## src/rtl/traffic_pkg.sv

```systemverilog
// Shared definitions for the intersection traffic-light pacing logic.
// Latency: n/a (types, constants and a pure lookup function only).
// Backpressure: n/a.
//
// Contents: phase encodings matching the sequencing FSM state encoding, the
// width of the per-phase tick countdown, and the duration/class lookups.
package traffic_pkg;

    localparam logic [2:0] PH_N_GREEN  = 3'd0;
    localparam logic [2:0] PH_N_YELLOW = 3'd1;
    localparam logic [2:0] PH_RED_1    = 3'd2;
    localparam logic [2:0] PH_E_LEFT   = 3'd3;
    localparam logic [2:0] PH_E_GREEN  = 3'd4;
    localparam logic [2:0] PH_E_YELLOW = 3'd5;
    localparam logic [2:0] PH_RED_2    = 3'd6;
    localparam logic [2:0] PH_N_LEFT   = 3'd7;

    localparam int DUR_W = 6;
    typedef logic [DUR_W-1:0] dur_t;

    localparam dur_t DUR_ONE = dur_t'(1);

    // Tick count loaded on entry to phase p.
    function automatic dur_t phase_dur(
        input logic [2:0] p,
        input dur_t       green_t,
        input dur_t       yellow_t,
        input dur_t       red_t,
        input dur_t       left_t
    );
        dur_t d;
        d = green_t;
        case (p)
            PH_N_GREEN,  PH_E_GREEN:  d = green_t;
            PH_N_YELLOW, PH_E_YELLOW: d = yellow_t;
            PH_RED_1,    PH_RED_2:    d = red_t;
            PH_E_LEFT,   PH_N_LEFT:   d = left_t;
            default:                  d = green_t;
        endcase
        return d;
    endfunction

    // Greens and lefts may be cut short by an emergency request.
    function automatic logic is_trunc_phase(input logic [2:0] p);
        return (p == PH_N_GREEN) || (p == PH_E_LEFT) ||
               (p == PH_E_GREEN) || (p == PH_N_LEFT);
    endfunction

    // All-red phases are held for as long as an emergency request persists.
    function automatic logic is_red_phase(input logic [2:0] p);
        return (p == PH_RED_1) || (p == PH_RED_2);
    endfunction

endpackage

```

## src/rtl/tick_prescaler.sv

```systemverilog
// Clock prescaler: emits one registered tick every TICK_DIV enabled cycles.
// Latency: tick is high for the cycle after the count reaches TICK_DIV-1.
// Backpressure: enable low freezes the count and the tick register in place.
//
// Ports:
//   clk    in   system clock, rising edge
//   reset  in   synchronous, active-high; clears count and tick
//   enable in   high = count; low = hold all state
//   tick   out  one-cycle pulse (held, not re-issued, while enable is low)
module tick_prescaler #(
    parameter int TICK_DIV = 50_000_000
) (
    input  logic clk,
    input  logic reset,
    input  logic enable,
    output logic tick
);

    localparam int CW = (TICK_DIV > 1) ? $clog2(TICK_DIV) : 1;
    localparam logic [CW-1:0] CNT_LAST = CW'(TICK_DIV - 1);

    logic [CW-1:0] cnt;
    logic          at_last;

    assign at_last = (cnt == CNT_LAST);

    // Holding tick while disabled lets the consumer see a tick that landed
    // just before a freeze once it is re-enabled, so freezes never lose time.
    always_ff @(posedge clk) begin
        if (reset) begin
            cnt  <= '0;
            tick <= 1'b0;
        end else if (enable) begin
            tick <= at_last;
            cnt  <= at_last ? '0 : cnt + 1'b1;
        end
    end

endmodule

```

## src/rtl/phase_timer.sv

```systemverilog
// Phase pacing for the traffic-light FSM: per-phase tick countdown and go pulse.
// Latency: go rises one cycle after the tick that sees remaining==1; one cycle wide.
// Backpressure: enable low freezes prescaler and countdown and suppresses go.
//
// Ports:
//   clk        in   system clock, rising edge
//   reset      in   synchronous, active-high
//   enable     in   run / freeze
//   emergency  in   pre-emption: truncate greens/lefts, hold all-reds
//   left_req   in   left-lane sensor (only used with PHASE_TIMER_LEFT_SKIP_EN)
//   go         out  one-cycle advance pulse to the sequencing FSM
//   phase      out  current phase, FSM state encoding
//   remaining  out  ticks left in current phase
//   tick       out  prescaler pulse
//
// Build option: define PHASE_TIMER_LEFT_SKIP_EN to shrink a left phase to a
// single tick when no left-lane demand is present on entry.
module phase_timer
    import traffic_pkg::*;
#(
    parameter int TICK_DIV = 50_000_000,
    parameter int GREEN_T  = 20,
    parameter int YELLOW_T = 3,
    parameter int RED_T    = 2,
    parameter int LEFT_T   = 8
) (
    input  logic             clk,
    input  logic             reset,
    input  logic             enable,
    input  logic             emergency,
    input  logic             left_req,
    output logic             go,
    output logic [2:0]       phase,
    output logic [DUR_W-1:0] remaining,
    output logic             tick
);

    localparam dur_t GREEN_D  = dur_t'(GREEN_T);
    localparam dur_t YELLOW_D = dur_t'(YELLOW_T);
    localparam dur_t RED_D    = dur_t'(RED_T);
    localparam dur_t LEFT_D   = dur_t'(LEFT_T);

    logic       go_q;
    logic [2:0] next_phase;
    dur_t       entry_dur;
    logic       emg_trunc;
    logic       emg_hold;

    tick_prescaler #(
        .TICK_DIV (TICK_DIV)
    ) u_prescaler (
        .clk    (clk),
        .reset  (reset),
        .enable (enable),
        .tick   (tick)
    );

    assign next_phase = phase + 3'd1;

    always_comb begin
        entry_dur = phase_dur(next_phase, GREEN_D, YELLOW_D, RED_D, LEFT_D);
`ifdef PHASE_TIMER_LEFT_SKIP_EN
        if (((next_phase == PH_E_LEFT) || (next_phase == PH_N_LEFT)) && !left_req) begin
            entry_dur = DUR_ONE;
        end
`endif
    end

`ifndef PHASE_TIMER_LEFT_SKIP_EN
    // Sensor is not consulted in this build.
    logic unused_left_req;
    assign unused_left_req = left_req;
`endif

    // Truncation only matters while more than one tick remains; at 1 the
    // normal tick path already fires go next.
    assign emg_trunc = emergency && is_trunc_phase(phase) && (remaining > DUR_ONE);
    assign emg_hold  = emergency && is_red_phase(phase);

    // Priority: reset > freeze > advance > emergency > tick countdown.
    always_ff @(posedge clk) begin
        if (reset) begin
            phase     <= PH_N_GREEN;
            remaining <= GREEN_D;
            go_q      <= 1'b0;
        end else if (!enable) begin
            // A pending go is dropped; remaining stays at 1 so the first
            // tick after re-enable re-arms it.
            go_q <= 1'b0;
        end else if (go_q) begin
            phase     <= next_phase;
            remaining <= entry_dur;
            go_q      <= 1'b0;
        end else if (emg_trunc) begin
            remaining <= DUR_ONE;
        end else if (emg_hold) begin
            remaining <= remaining;
        end else if (tick) begin
            if (remaining > DUR_ONE) begin
                remaining <= remaining - DUR_ONE;
            end else begin
                go_q <= 1'b1;
            end
        end
    end

    // The FSM must never see an advance while the timer is frozen.
    assign go = go_q & enable;

endmodule

```

## config.mk

```make
export PLATFORM = asap7
export DESIGN_NAME = phase_timer
export DESIGN_NICKNAME = d
export VERILOG_FILES = /design/src/rtl/traffic_pkg.sv /design/src/rtl/tick_prescaler.sv /design/src/rtl/phase_timer.sv
export SDC_FILE = /design/constraint.sdc
export NUM_CORES = 1
export LEC_CHECK = 0
export BUFFER_PORTS_ARGS = -buffer_cell BUFx2_ASAP7_75t_R
export CAP_MARGIN = 20
export CELL_PAD_IN_SITES_DETAIL_PLACEMENT = 0
export CELL_PAD_IN_SITES_GLOBAL_PLACEMENT = 2
export CORE_MARGIN = 2
export CORE_UTILIZATION = 36
export CORNER = BC
export DETAILED_ROUTE_END_ITERATION = 16
export PLACE_DENSITY_LB_ADDON = 0.1
export SLEW_MARGIN = 5
export SYNTH_ARGS = -nofsm -noshare
export SYNTH_HDL_FRONTEND = slang
export SYNTH_SLANG_ARGS = --single-unit
```

## constraint.sdc

```tcl
# times in ps, capacitances in fF
create_clock -name clk -period 380 [get_ports clk]
set_input_delay 76 -clock clk [delete_from_list [all_inputs] [get_ports clk]]
set_output_delay 76 -clock clk [all_outputs]
set_load 1 [all_outputs]
```

# Word-level counts from Yosys, hierarchy flattened
# Memories as Yosys holds them, arrays and structs flattened.
# Index checks and enable logic that the tools add are counted.
# Widths: inputs -> output; s select.
[totals]
in_bits = 5
output_inout_bits = 11
wordCells = 40
memories = 1
register_bits = 37
mem_bits_ro = 40
[classes]
n_addsub = 3
eq_ne = 7
mux = 7
n_bitwise = 3
order_cmp = 1
reduce_logical = 13
[mem_list]
columns = ["memory", "depth", "word_bits", "rd", "rd_clocked_by_memory_dff", "write_ports", "line_no", "rtl"]
rows = [
  ["(name not given)", 8, 5, 1, 0, 0, "traffic_pkg.sv:33", "case (p)"],
]
[op_table]
columns = ["operator", "count"]
rows = [
  ["$mux 6", 5],
  ["$add 26x1->26 const B", 1],
  ["$eq 26x26->1 const B", 1],
  ["$mux 26", 1],
  ["$eq 3x3->1 const B", 3],
  ["$eq 3x2->1 const B", 2],
  ["$gt 6x1->1 const B", 1],
  ["$reduce_bool 3->1", 2],
  ["$reduce_or 6->1", 1],
  ["$sub 6x1->6 const B", 1],
  ["$logic_or 1x1->1", 4],
  ["$reduce_and 4->1", 1],
  ["$add 3x1->3 const B", 1],
  ["$logic_and 1x1->1", 3],
  ["$logic_not 3->1", 1],
  ["$ne 3x3->1 const B", 1],
  ["$not 1->1", 2],
  ["$reduce_and 2->1", 1],
  ["$and 1x1->1", 1],
  ["$mux 1", 1],
]

# Depth between registers and ports, before layout
# Gate-level depths: netlist of run 1.
[depth]
word_depth = 8
mapped_depth = 7

# Hierarchy
# From an unflattened synthesis of run 1, not the netlist that was laid out.
[unflattened]
cells_unflattened = 217
hier_area_um2 = 28.387
[by_module_without_submodules]
columns = ["mod", "instances", "cells_each", "area_each_um2"]
rows = [
  ["tick_prescaler", 1, 139, 19.187],
  ["phase_timer", 1, 78, 9.200],
]

# Least setup slack after synthesis of run 1
# No wires, ideal clock.
[synth_timing]
path_type = "input to register"
from = "input port enable"
to = "register u_prescaler.cnt[18]"
setup_ps = 14.9
path_stages = 7
slack_ps = 143.8
arrival_ps = 221.3
cell_sequence = "INVx1 > OR4x1 > BUFx6f > BUFx6f > OR4x1 > XOR2x2 > AND2x4"
[synth_lines]
columns = ["element", "line_no", "rtl"]
rows = [
  ["start: declaration", "phase_timer.sv:29", "input logic enable,"],
  ["end signal: assignment", "tick_prescaler.sv:35", "cnt <= at_last ? '0 : cnt + 1'b1;"],
  ["end: declaration", "tick_prescaler.sv:22", "logic [CW-1:0] cnt;"],
]

# Worst setup path after layout of run 1
[layout_timing]
from = "register u_prescaler.cnt[3]"
to = "register u_prescaler.cnt[22]"
[layout_via]
elab_chain_cells = 2
elab_cells_between_ends = 3
cone_classes = "add/sub: 1; eq/ne: 1; mux: 1"
[layout_lines]
columns = ["element", "line_no"]
rows = [
  ["$add 26x1->26 or $eq 26x26->1 (tied branches)", "tick_prescaler.sv:35, tick_prescaler.sv:25"],
  ["$mux 26 *", "tick_prescaler.sv:35"],
]
# Mark *: on every way between the ends. The rest lies on a longest branch, timed or not.
# A chain may end at the register's enable or synchronous reset.

==> results of run 1 <==
==> worst max-delay path, cell delays in order (launching register included) <==
cell and delay, ps:
DFFHQNx1 48, OR5x1 47, OR4x1 68, OR5x1 45
XOR2x2 26, AND2x2 14
==> cells by family (layout without fill, tap and decap cells) <==
logic type	Yosys count	count (layout)
AOI/OAI and AO/OA	32	32
DFF	37	37
and+or+nand+nor	101	101
buffers and inverters	28	39
xor gates and xnor gates	16	16
==> stage by stage <==
stage	setup slack [ps]	total power, mW	instance area (um^2)	utilization, %	instances
global placement	86.6	0.175	30.5	40.1	281
CTS	120	0.270	31.3	41.2	289
floorplan	144	0.172	28.6	-	214
global route	114	0.276	31.3	41.2	289
finish	123	0.269	31.3	41.2	289
detailed placement	86.1	0.175	30.5	40.1	281
==> area by class of cell <==
type	instances	share of cell area, %
clock buffers	8	2.65
inverters	17	2.37
multi-input cells	149	51.3
flip-flops and latches	37	34.4
well taps	64	5.96
repair buffers	14	3.26
==> power groups by stage <==
| stage | Clock [mW] | Combinational, mW | Sequential, mW |
|---|---|---|---|
| 2_1_floorplan | 0 | 0.0156 | 0.156 |
| 3_3_place_gp | 0 | 0.0187 | 0.156 |
| 3_5_place_dp | 0 | 0.0187 | 0.156 |
| 4_1_cts | 0.101 | 0.0188 | 0.150 |
| 5_1_grt | 0.106 | 0.0197 | 0.151 |
| 6_report | 0.0997 | 0.0186 | 0.150 |
==> flip-flops by register name, summed over array words and instances (netlist names) <==
name              count
go_q                  1
remaining             6
u_prescaler.cnt      26
u_prescaler.tick      1
phase                 3
==> final timing paths <==
check                           from                  end  cells past startpoint  slack (ps)
setup / recovery  u_prescaler.cnt[3]  u_prescaler.cnt[22]                      5         123
hold / removal          remaining[5]         remaining[5]                      1          41
setup reg to reg  u_prescaler.cnt[3]  u_prescaler.cnt[22]                      5         123
hold reg to reg         remaining[5]         remaining[5]                      1          41
==> per-layer routing <==
layer  track usage [%]  vias to the layer above  wire (um)
M2                8.81                     1039        224
M3                7.80                       66        250
M6                   0                        0          0
M5                1.03                        0         11
M4                1.22                       11         30
M7                   0                        -          0
M1                   -                      772          -
==> placed cells by master (no fill, tap or decap), drive strengths merged, types with 3 or more instances in the layout <==
master / count
OA21: 5
OA31: 3
NAND2: 7
OAI21: 9
DFFHQN: 37
OR4: 14
AND4: 3
NOR2: 10
OR2: 7
OR5: 4
AND2: 19
XNOR2: 5
AO32: 3
AO21: 4
OR3: 17
AND3: 16
BUF: 22
INV: 17
XOR2: 11
==> results.sh, run 1 <==
export IMPL_synth_xor_area_share_pct=8.98
export IMPL_synth_top_cell_by_area="DFFHQNx1"
export IMPL_synth_nets=219
export IMPL_synth_most_common_cell="DFFHQNx1"
export IMPL_clock_root_buffer="BUFx2"
export IMPL_worst_pin_slew_ps=117
export IMPL_netSwitchingFraction_pct=24.0
export IMPL_whs_ps=40.7
export IMPL_path_class="flip-flop to flip-flop"
export IMPL_synth_top_area_share_pct=37.8
export IMPL_cp_max_fo=18
export IMPL_rows=32
export IMPL_ys_seq_area_share_pct=37.8
export IMPL_clk_latency_ps=39
export IMPL_critPathRequiredTime_ps=412
export IMPL_rsz0062_at_grt="false"
export IMPL_period_needed_ps=257
export IMPL_routedWlPerCell_um=1.79
export IMPL_drc=0
export IMPL_nFillCells=403
export IMPL_clockPowerShare_pct=37.1
export IMPL_cts_sinks=37
export IMPL_setup_viol=0
export IMPL_port_buffers=14
export IMPL_vdd_drop_max_mv=1.81
export IMPL_hold_buffers=0
export IMPL_multiInputGateArea_um2=16.1
export IMPL_drt_first_pass_iters=4
export IMPL_grt_pass1_vias=1794
export IMPL_yosys_area_share_simple_pct=33.1
export IMPL_grt_max_degree=21
export IMPL_yosys_top_cells_area="DFFHQNx1 38%, XOR2x2 6.2%, AND2x2 5.5%, OR3x1 5.2%, OR4x1 5.0%"
export IMPL_synth_compound_area_share_pct=14.2
export IMPL_grtUsageTotal_pct=3.89
export IMPL_sequentialPowerShare_pct=56.0
export IMPL_coreArea_um2=76.0
export IMPL_end_kind="flip-flop"
export IMPL_clk_path_buf_depth=2
export IMPL_synthFlopType="DFFHQNx1"
export IMPL_leakagePower_nw=18.7
export IMPL_overflow=0
export IMPL_p_sw_mw=0.0645
export IMPL_drt_first_iter_violations=64
export IMPL_grt_pass1_wl_um=857
export IMPL_power_density_nw_per_um2=8580
export IMPL_avgViaCountPerCell=6.53
export IMPL_drt_total_wl_um=517
export IMPL_tritoncts="built"
export IMPL_cts_max_level=2
export IMPL_netlist_top_cells_count="37 x DFFHQNx1, 18 x AND2x2, 17 x INVx1, 17 x OR3x1, 16 x AND3x1"
export IMPL_hold_class="flip-flop to flip-flop"
export IMPL_synth_comb_area_leader="simple AND/OR/NAND/NOR gates"
export IMPL_area_growth_pct=9.70
export IMPL_worst_clock_skew_ps=3.60
export IMPL_ioPinCount=16
export IMPL_gp_congestion=0.549
export IMPL_outcome="complete, no violations"
export IMPL_ant_nets=0
export IMPL_fp_dieW_um=12.9
export IMPL_synthAdderAreaFrac_pct=0
export IMPL_dr_total_vias=1888
export IMPL_numCtsBuffers=5
export IMPL_synth_distinct_cells=29
export IMPL_start_util_pct=37.6
export IMPL_internal_power_mw=0.204
export IMPL_drive_above_1_share_pct=33.3
export IMPL_fin_setup_tns_ps=0
export IMPL_syn_inst=214
export IMPL_period_share_pct=67.6
export IMPL_combPwrFrac_pct=6.9
export IMPL_finish_net_count=229
export IMPL_synth_async_reset_ratio_pct=0
export IMPL_netlist_area_um2=28.6
export IMPL_post_cts_resized=0
export IMPL_maxCapViolations=0
export IMPL_clkTransAtPathRegs_ps=27
export IMPL_die_h_um=12.9
export IMPL_startpoint_type="flip-flop"
export IMPL_seq_area_um2=10.8
export IMPL_synth_avg_cell_area_um2=0.133
export IMPL_max_freq_mhz=3890
export IMPL_hpwl_um=377
export IMPL_fp_dieArea_um2=167
export IMPL_relSlewSlack_pct=63.5
export IMPL_synth_seq_cells=37
export IMPL_n_antenna_cell=0
export IMPL_postCtsSetupBuffers=0
export IMPL_slew_violations=0
export IMPL_hold_viol_final=0
export IMPL_yosysWarnings=1
export IMPL_cp_arrival_ps=289
No activity file was read; power rests on OpenSTA's default activity.
==> inputs of run 2 (changes only) <==
clock period = 230 ps   (was 380 ps; I/O delays follow)
==> run 2 against run 1 <==
Net effect: utilization grew 2.4 points; largest power group unchanged; clock power rose by 79%; register-to-register slack worse by 110 ps; via count grew 6.6%; clock-buffer cell count unchanged; maximum frequency rose by 17%; setup slack worse by 110 ps; hold slack worse by 17 ps.
==> results.sh, run 2 (same netlist as run 1, synthesis figures left out) <==
export IMPL_outcome="complete, no violations"
export IMPL_hold_depth=2
export IMPL_fp_dieW_um=12.9
export IMPL_die_h_um=12.9
export IMPL_setup_viol=0
export IMPL_drt_first_iter_violations=85
export IMPL_final_util_pct=43.6
export IMPL_overflow=0
export IMPL_fp_dieArea_um2=167
export IMPL_mostFrequentLayoutCells="37 x DFFHQNx1, 20 x BUFx2, 18 x AND2x2, 18 x BUFx3"
export IMPL_avgViaCountPerCell=6.53
export IMPL_period_needed_ps=219
export IMPL_hold_class="input pin to flip-flop"
export IMPL_dpl_cell_count=300
export IMPL_coreArea_um2=76.0
export IMPL_routedWlPerCell_um=1.77
export IMPL_cp_arrival_ps=246
export IMPL_leakagePower_nw=21.5
export IMPL_ioPinCount=16
export IMPL_top_register="u_prescaler.cnt"
export IMPL_whs_ps=24.1
export IMPL_grt_max_degree=13
export IMPL_cts_max_level=2
export IMPL_grtUsagem3_pct=8.58
export IMPL_stdcell_area_um2=33.1
export IMPL_critPathSlowestCell="DFFHQNx1"
export IMPL_ant_nets=0
export IMPL_largest_reg_flops=26
export IMPL_clkTransAtPathRegs_ps=26
export IMPL_finish_net_count=248
export IMPL_busiest_layer="M2"
export IMPL_period_share_pct=95.4
export IMPL_drive_above_1_share_pct=38.9
export IMPL_start_util_pct=37.6
export IMPL_cts_sinks=37
export IMPL_relSlewSlack_pct=76.8
export IMPL_worst_pin_slew_ps=74.2
export IMPL_port_buffers=14
export IMPL_fin_setup_tns_ps=0
export IMPL_place_area_um2=32.2
export IMPL_max_stage_delay_ps=47
export IMPL_postCtsSetupBuffers=0
export IMPL_maxCapViolations=0
export IMPL_drt_first_pass_iters=4
export IMPL_vdd_drop_max_mv=3.48
export IMPL_clock_root_buffer="BUFx2"
export IMPL_clk_latency_ps=40
export IMPL_hpwl_um=420
export IMPL_grt_pass1_wl_um=894
export IMPL_grt_m4_usage_pct=1.32
export IMPL_hold_buffers=0
export IMPL_hold_viol_final=0
export IMPL_rows=32
export IMPL_grt_pass1_vias=1931
export IMPL_drc=0
export IMPL_nFillCells=391
export IMPL_final_common_cell="DFFHQNx1"
export IMPL_cp_max_fo=10
export IMPL_max_freq_mhz=4560
export IMPL_grt_util_m2_pct=8.75
export IMPL_clk_path_buf_depth=2
export IMPL_rsz0062_at_grt="false"
export IMPL_worst_clock_skew_ps=3.73
export IMPL_crit_chain="OR5x1 -> OR4x2 -> BUFx3 -> OR3x1 -> OR2x2 -> AOI211x1"
export IMPL_post_cts_resized=0
export IMPL_numCtsBuffers=5
export IMPL_critPathRequiredTime_ps=256
export IMPL_end_kind="flip-flop"
export IMPL_power_density_nw_per_um2=13900
export IMPL_reg_top3="u_prescaler.cnt x26, remaining x6, phase x3"
export IMPL_drt_total_wl_um=545
export IMPL_tritoncts="built"
export IMPL_grtUsageTotal_pct=4.09
export IMPL_n_antenna_cell=0
export IMPL_slew_violations=0
export IMPL_dr_total_vias=2012
export IMPL_gp_congestion=0.557
export IMPL_path_class="flip-flop to flip-flop"
export IMPL_reg2regPathDepth=6
export IMPL_startpoint_type="flip-flop"
export IMPL_area_growth_pct=16.0
export IMPL_fin_cells=308
## run 2: changes by cell type in the layout (fill, tap and decap cells not counted)
cell    change
BUFx12      +1
BUFx2       +1
BUFx3      +18
BUFx4f      -2
BUFx6f      +1
OR4x1       -1
OR4x2       +1
## run 2: final cells by class
cell class / instances / area (um^2) / area share, %
multi-input combinational: 149 / 16.1 / 48.6
timing repair buffer: 33 / 2.74 / 8.27
clock buffer: 8 / 0.904 / 2.73
sequential: 37 / 10.8 / 32.6
inverter: 17 / 0.744 / 2.24
tap: 64 / 1.87 / 5.63
## run 2: per-layer routing
metal | part of all wire, % | wire length, um
M7 | 0 | 0
M4 | 5.0 | 27
M6 | 0 | 0
M2 | 41 | 225
M5 | 2.2 | 12
M3 | 51 | 279
## run 2: power breakdown
| group | internal (mW) | switching [mW] | total [mW] | leakage, nW |
|---|---|---|---|---|
| combinational | 0.0158 | 0.0190 | 0.0347 | 14.7 |
| clock | 0.0935 | 0.0844 | 0.178 | 0.718 |
| sequential | 0.245 | 0.00325 | 0.248 | 6.03 |
| total | 0.354 | 0.107 | 0.461 | 21.5 |
## run 2: worst paths after layout
check / startpoint / to / slack, ps
setup / recovery: u_prescaler.cnt[1] / u_prescaler.cnt[10] / 11
hold / removal: reset / u_prescaler.cnt[10] / 24
setup reg to reg: u_prescaler.cnt[1] / u_prescaler.cnt[10] / 11
hold reg to reg: remaining[5] / remaining[5] / 40
## run 2: metrics by stage
step                      total power [mW]  setup slack [ps]
after CTS                            0.464              5.42
after global placement               0.292              11.5
after global routing                 0.474              3.90
after detailed placement             0.293              10.4
final                                0.461              10.6
after floorplan                      0.284              2.26
## run 2: worst max-delay path: cells and delay by family (launching register included)
| kind | cells | cell delay [ps] |
|---|---|---|
| simple gates | 4 | 124 |
| flops | 1 | 47 |
| buf+inv | 1 | 22 |
| compound gates | 1 | 11 |
==> inputs of run 3 (changes only) <==
CTS_BUF_LIST = BUFx8_ASAP7_75t_R   (was default)
REMOVE_ABC_BUFFERS = 1   (was default)
==> run 3 against run 2 <==
Net effect: maximum frequency grew 2.1%; utilization grew 0.50 points; die area is the same; clock-buffer cell count shrank 1; largest power group unchanged.
==> results.sh, run 3 (same netlist as run 1, synthesis figures left out) <==
export IMPL_outcome="complete, no violations"
export IMPL_critPathRequiredTime_ps=254
export IMPL_final_util_pct=44.1
export IMPL_vdd_drop_max_mv=4.50
export IMPL_dpl_cell_count=300
export IMPL_path_buf_inv=1
export IMPL_power_density_nw_per_um2=15200
export IMPL_routed_wl_m3_um=272
export IMPL_finish_net_count=248
export IMPL_start_util_pct=37.6
export IMPL_fin_cells=308
export IMPL_hold_depth=2
export IMPL_path_class="flip-flop to flip-flop"
export IMPL_ioPinCount=16
export IMPL_setup_viol=0
export IMPL_crit_family="simple AND/OR/NAND/NOR gates"
export IMPL_fin_setup_tns_ps=0
export IMPL_port_buffers=14
export IMPL_final_common_cell="DFFHQNx1"
export IMPL_wl_m4_um=27
export IMPL_max_freq_mhz=4650
export IMPL_drt_first_iter_violations=29
export IMPL_min_from="reset"
export IMPL_coreArea_um2=76.0
export IMPL_grtUsageTotal_pct=4.00
export IMPL_gp_congestion=0.560
export IMPL_cts_sinks=37
export IMPL_hold_viol_final=0
export IMPL_crit_chain="OR5x1 -> OR4x2 -> BUFx3 -> OR3x1 -> OR2x2 -> AOI211x1"
export IMPL_r2r_setup_slack_ps=15
export IMPL_timing_rr_start="u_prescaler.cnt[4]"
export IMPL_top_register="u_prescaler.cnt"
export IMPL_critPathSlowestCell="OR4x2"
export IMPL_period_needed_ps=215
export IMPL_leakagePower_nw=21.9
export IMPL_relSlewSlack_pct=76.4
export IMPL_die_h_um=12.9
export IMPL_area_growth_pct=17.4
export IMPL_whs_ps=27.8
export IMPL_finalWorstSetupSlack_ps=15.0
export IMPL_clkTransAtPathRegs_ps=12
export IMPL_reg_top3="u_prescaler.cnt x26, remaining x6, phase x3"
export IMPL_postCtsSetupBuffers=0
export IMPL_nFillCells=401
export IMPL_cp_max_fo=11
export IMPL_cts_max_level=2
export IMPL_largest_reg_flops=26
export IMPL_hold_class="input pin to flip-flop"
export IMPL_maxCapViolations=0
export IMPL_period_share_pct=93.5
export IMPL_routedWlPerCell_um=1.74
export IMPL_rows=32
export IMPL_rsz0062_at_grt="false"
export IMPL_dp_slack_ps=8.46
export IMPL_drt_first_pass_iters=2
export IMPL_n_antenna_cell=0
export IMPL_end_kind="flip-flop"
export IMPL_clk_latency_ps=37
export IMPL_fp_dieW_um=12.9
export IMPL_worst_pin_slew_ps=75.7
export IMPL_clock_root_buffer="BUFx8"
export IMPL_startpoint_type="flip-flop"
export IMPL_slew_violations=0
export IMPL_reg2regPathDepth=6
export IMPL_ant_nets=0
export IMPL_fp_dieArea_um2=167
export IMPL_whs_endpoint="remaining[5]"
export IMPL_overflow=0
export IMPL_avgViaCountPerCell=6.29
export IMPL_grt_pass1_wl_um=880
export IMPL_dr_total_vias=1938
export IMPL_grt_pass1_vias=1942
export IMPL_mostFrequentLayoutCells="37 x DFFHQNx1, 18 x AND2x2, 18 x BUFx3"
export IMPL_cp_arrival_ps=239
export IMPL_worst_clock_skew_ps=2.14
export IMPL_wl_m2_um=224
export IMPL_tritoncts="built"
export IMPL_grt_max_degree=13
export IMPL_drive_above_1_share_pct=38.9
export IMPL_drt_total_wl_um=537
export IMPL_max_stage_delay_ps=46
export IMPL_hpwl_um=418
export IMPL_clk_path_buf_depth=2
export IMPL_reg2reg_to="u_prescaler.cnt[10]"
export IMPL_numCtsBuffers=5
export IMPL_drc=0
## run 3: what timing repair did
action	CTS	global route
setup endpoints to repair	0	1
hold buffers	0	0
resized for setup	0	1
## run 3: per-layer routing
metal,vias to the layer above,track usage (%),share of wire [%]
M1,810,-,-
M2,1044,8.62,42
M3,74,8.40,51
M4,10,1.24,5.0
M5,0,1.05,2.2
M6,0,0,0
M7,-,0,0
## run 3: cell type report
type                       instances  area (um^2)  share of cell area, %
multi-input combinational        149         16.1                   48.0
sequential                        37         10.8                   32.2
tap                               64         1.87                   5.57
clock buffer                       7         1.22                   3.65
inverter                          17        0.744                   2.22
clock inverter                     1       0.0583                  0.174
timing repair buffer              33         2.74                   8.18
## run 3: worst register-to-register path: cells and delay by family, from the launching register on
| family | cells | stage delay, ps |
|---|---|---|
| AO/OA/AOI/OAI | 1 | 11 |
| flip-flops | 1 | 40 |
| AND/OR/NAND/NOR | 4 | 128 |
| buffers and inverters | 1 | 25 |
## run 3: report_power, final
part	switching [mW]	internal, mW	total, mW
combinational	0.0190	0.0159	0.0349
clock	0.0851	0.139	0.224
sequential	0.00316	0.247	0.250
total	0.107	0.401	0.509
## run 3: worst max path at each step
stage	from	to	slack, ps	cells after the start
floorplan	u_prescaler.cnt[3]	u_prescaler.cnt[24]	-13	5
global placement	u_prescaler.cnt[4]	u_prescaler.cnt[17]	10	6
detailed placement	u_prescaler.cnt[4]	u_prescaler.cnt[17]	8	6
CTS	u_prescaler.cnt[4]	u_prescaler.cnt[10]	8	6
global route	u_prescaler.cnt[4]	u_prescaler.cnt[10]	7	6
finish	u_prescaler.cnt[4]	u_prescaler.cnt[10]	15	6
## run 3: per-stage QoR
step,cell area (um^2),power (mW)
after floorplan,27.6,0.281
after global placement,32.2,0.293
after detailed placement,32.2,0.293
after CTS,33.5,0.513
after global routing,33.5,0.522
final,33.5,0.509
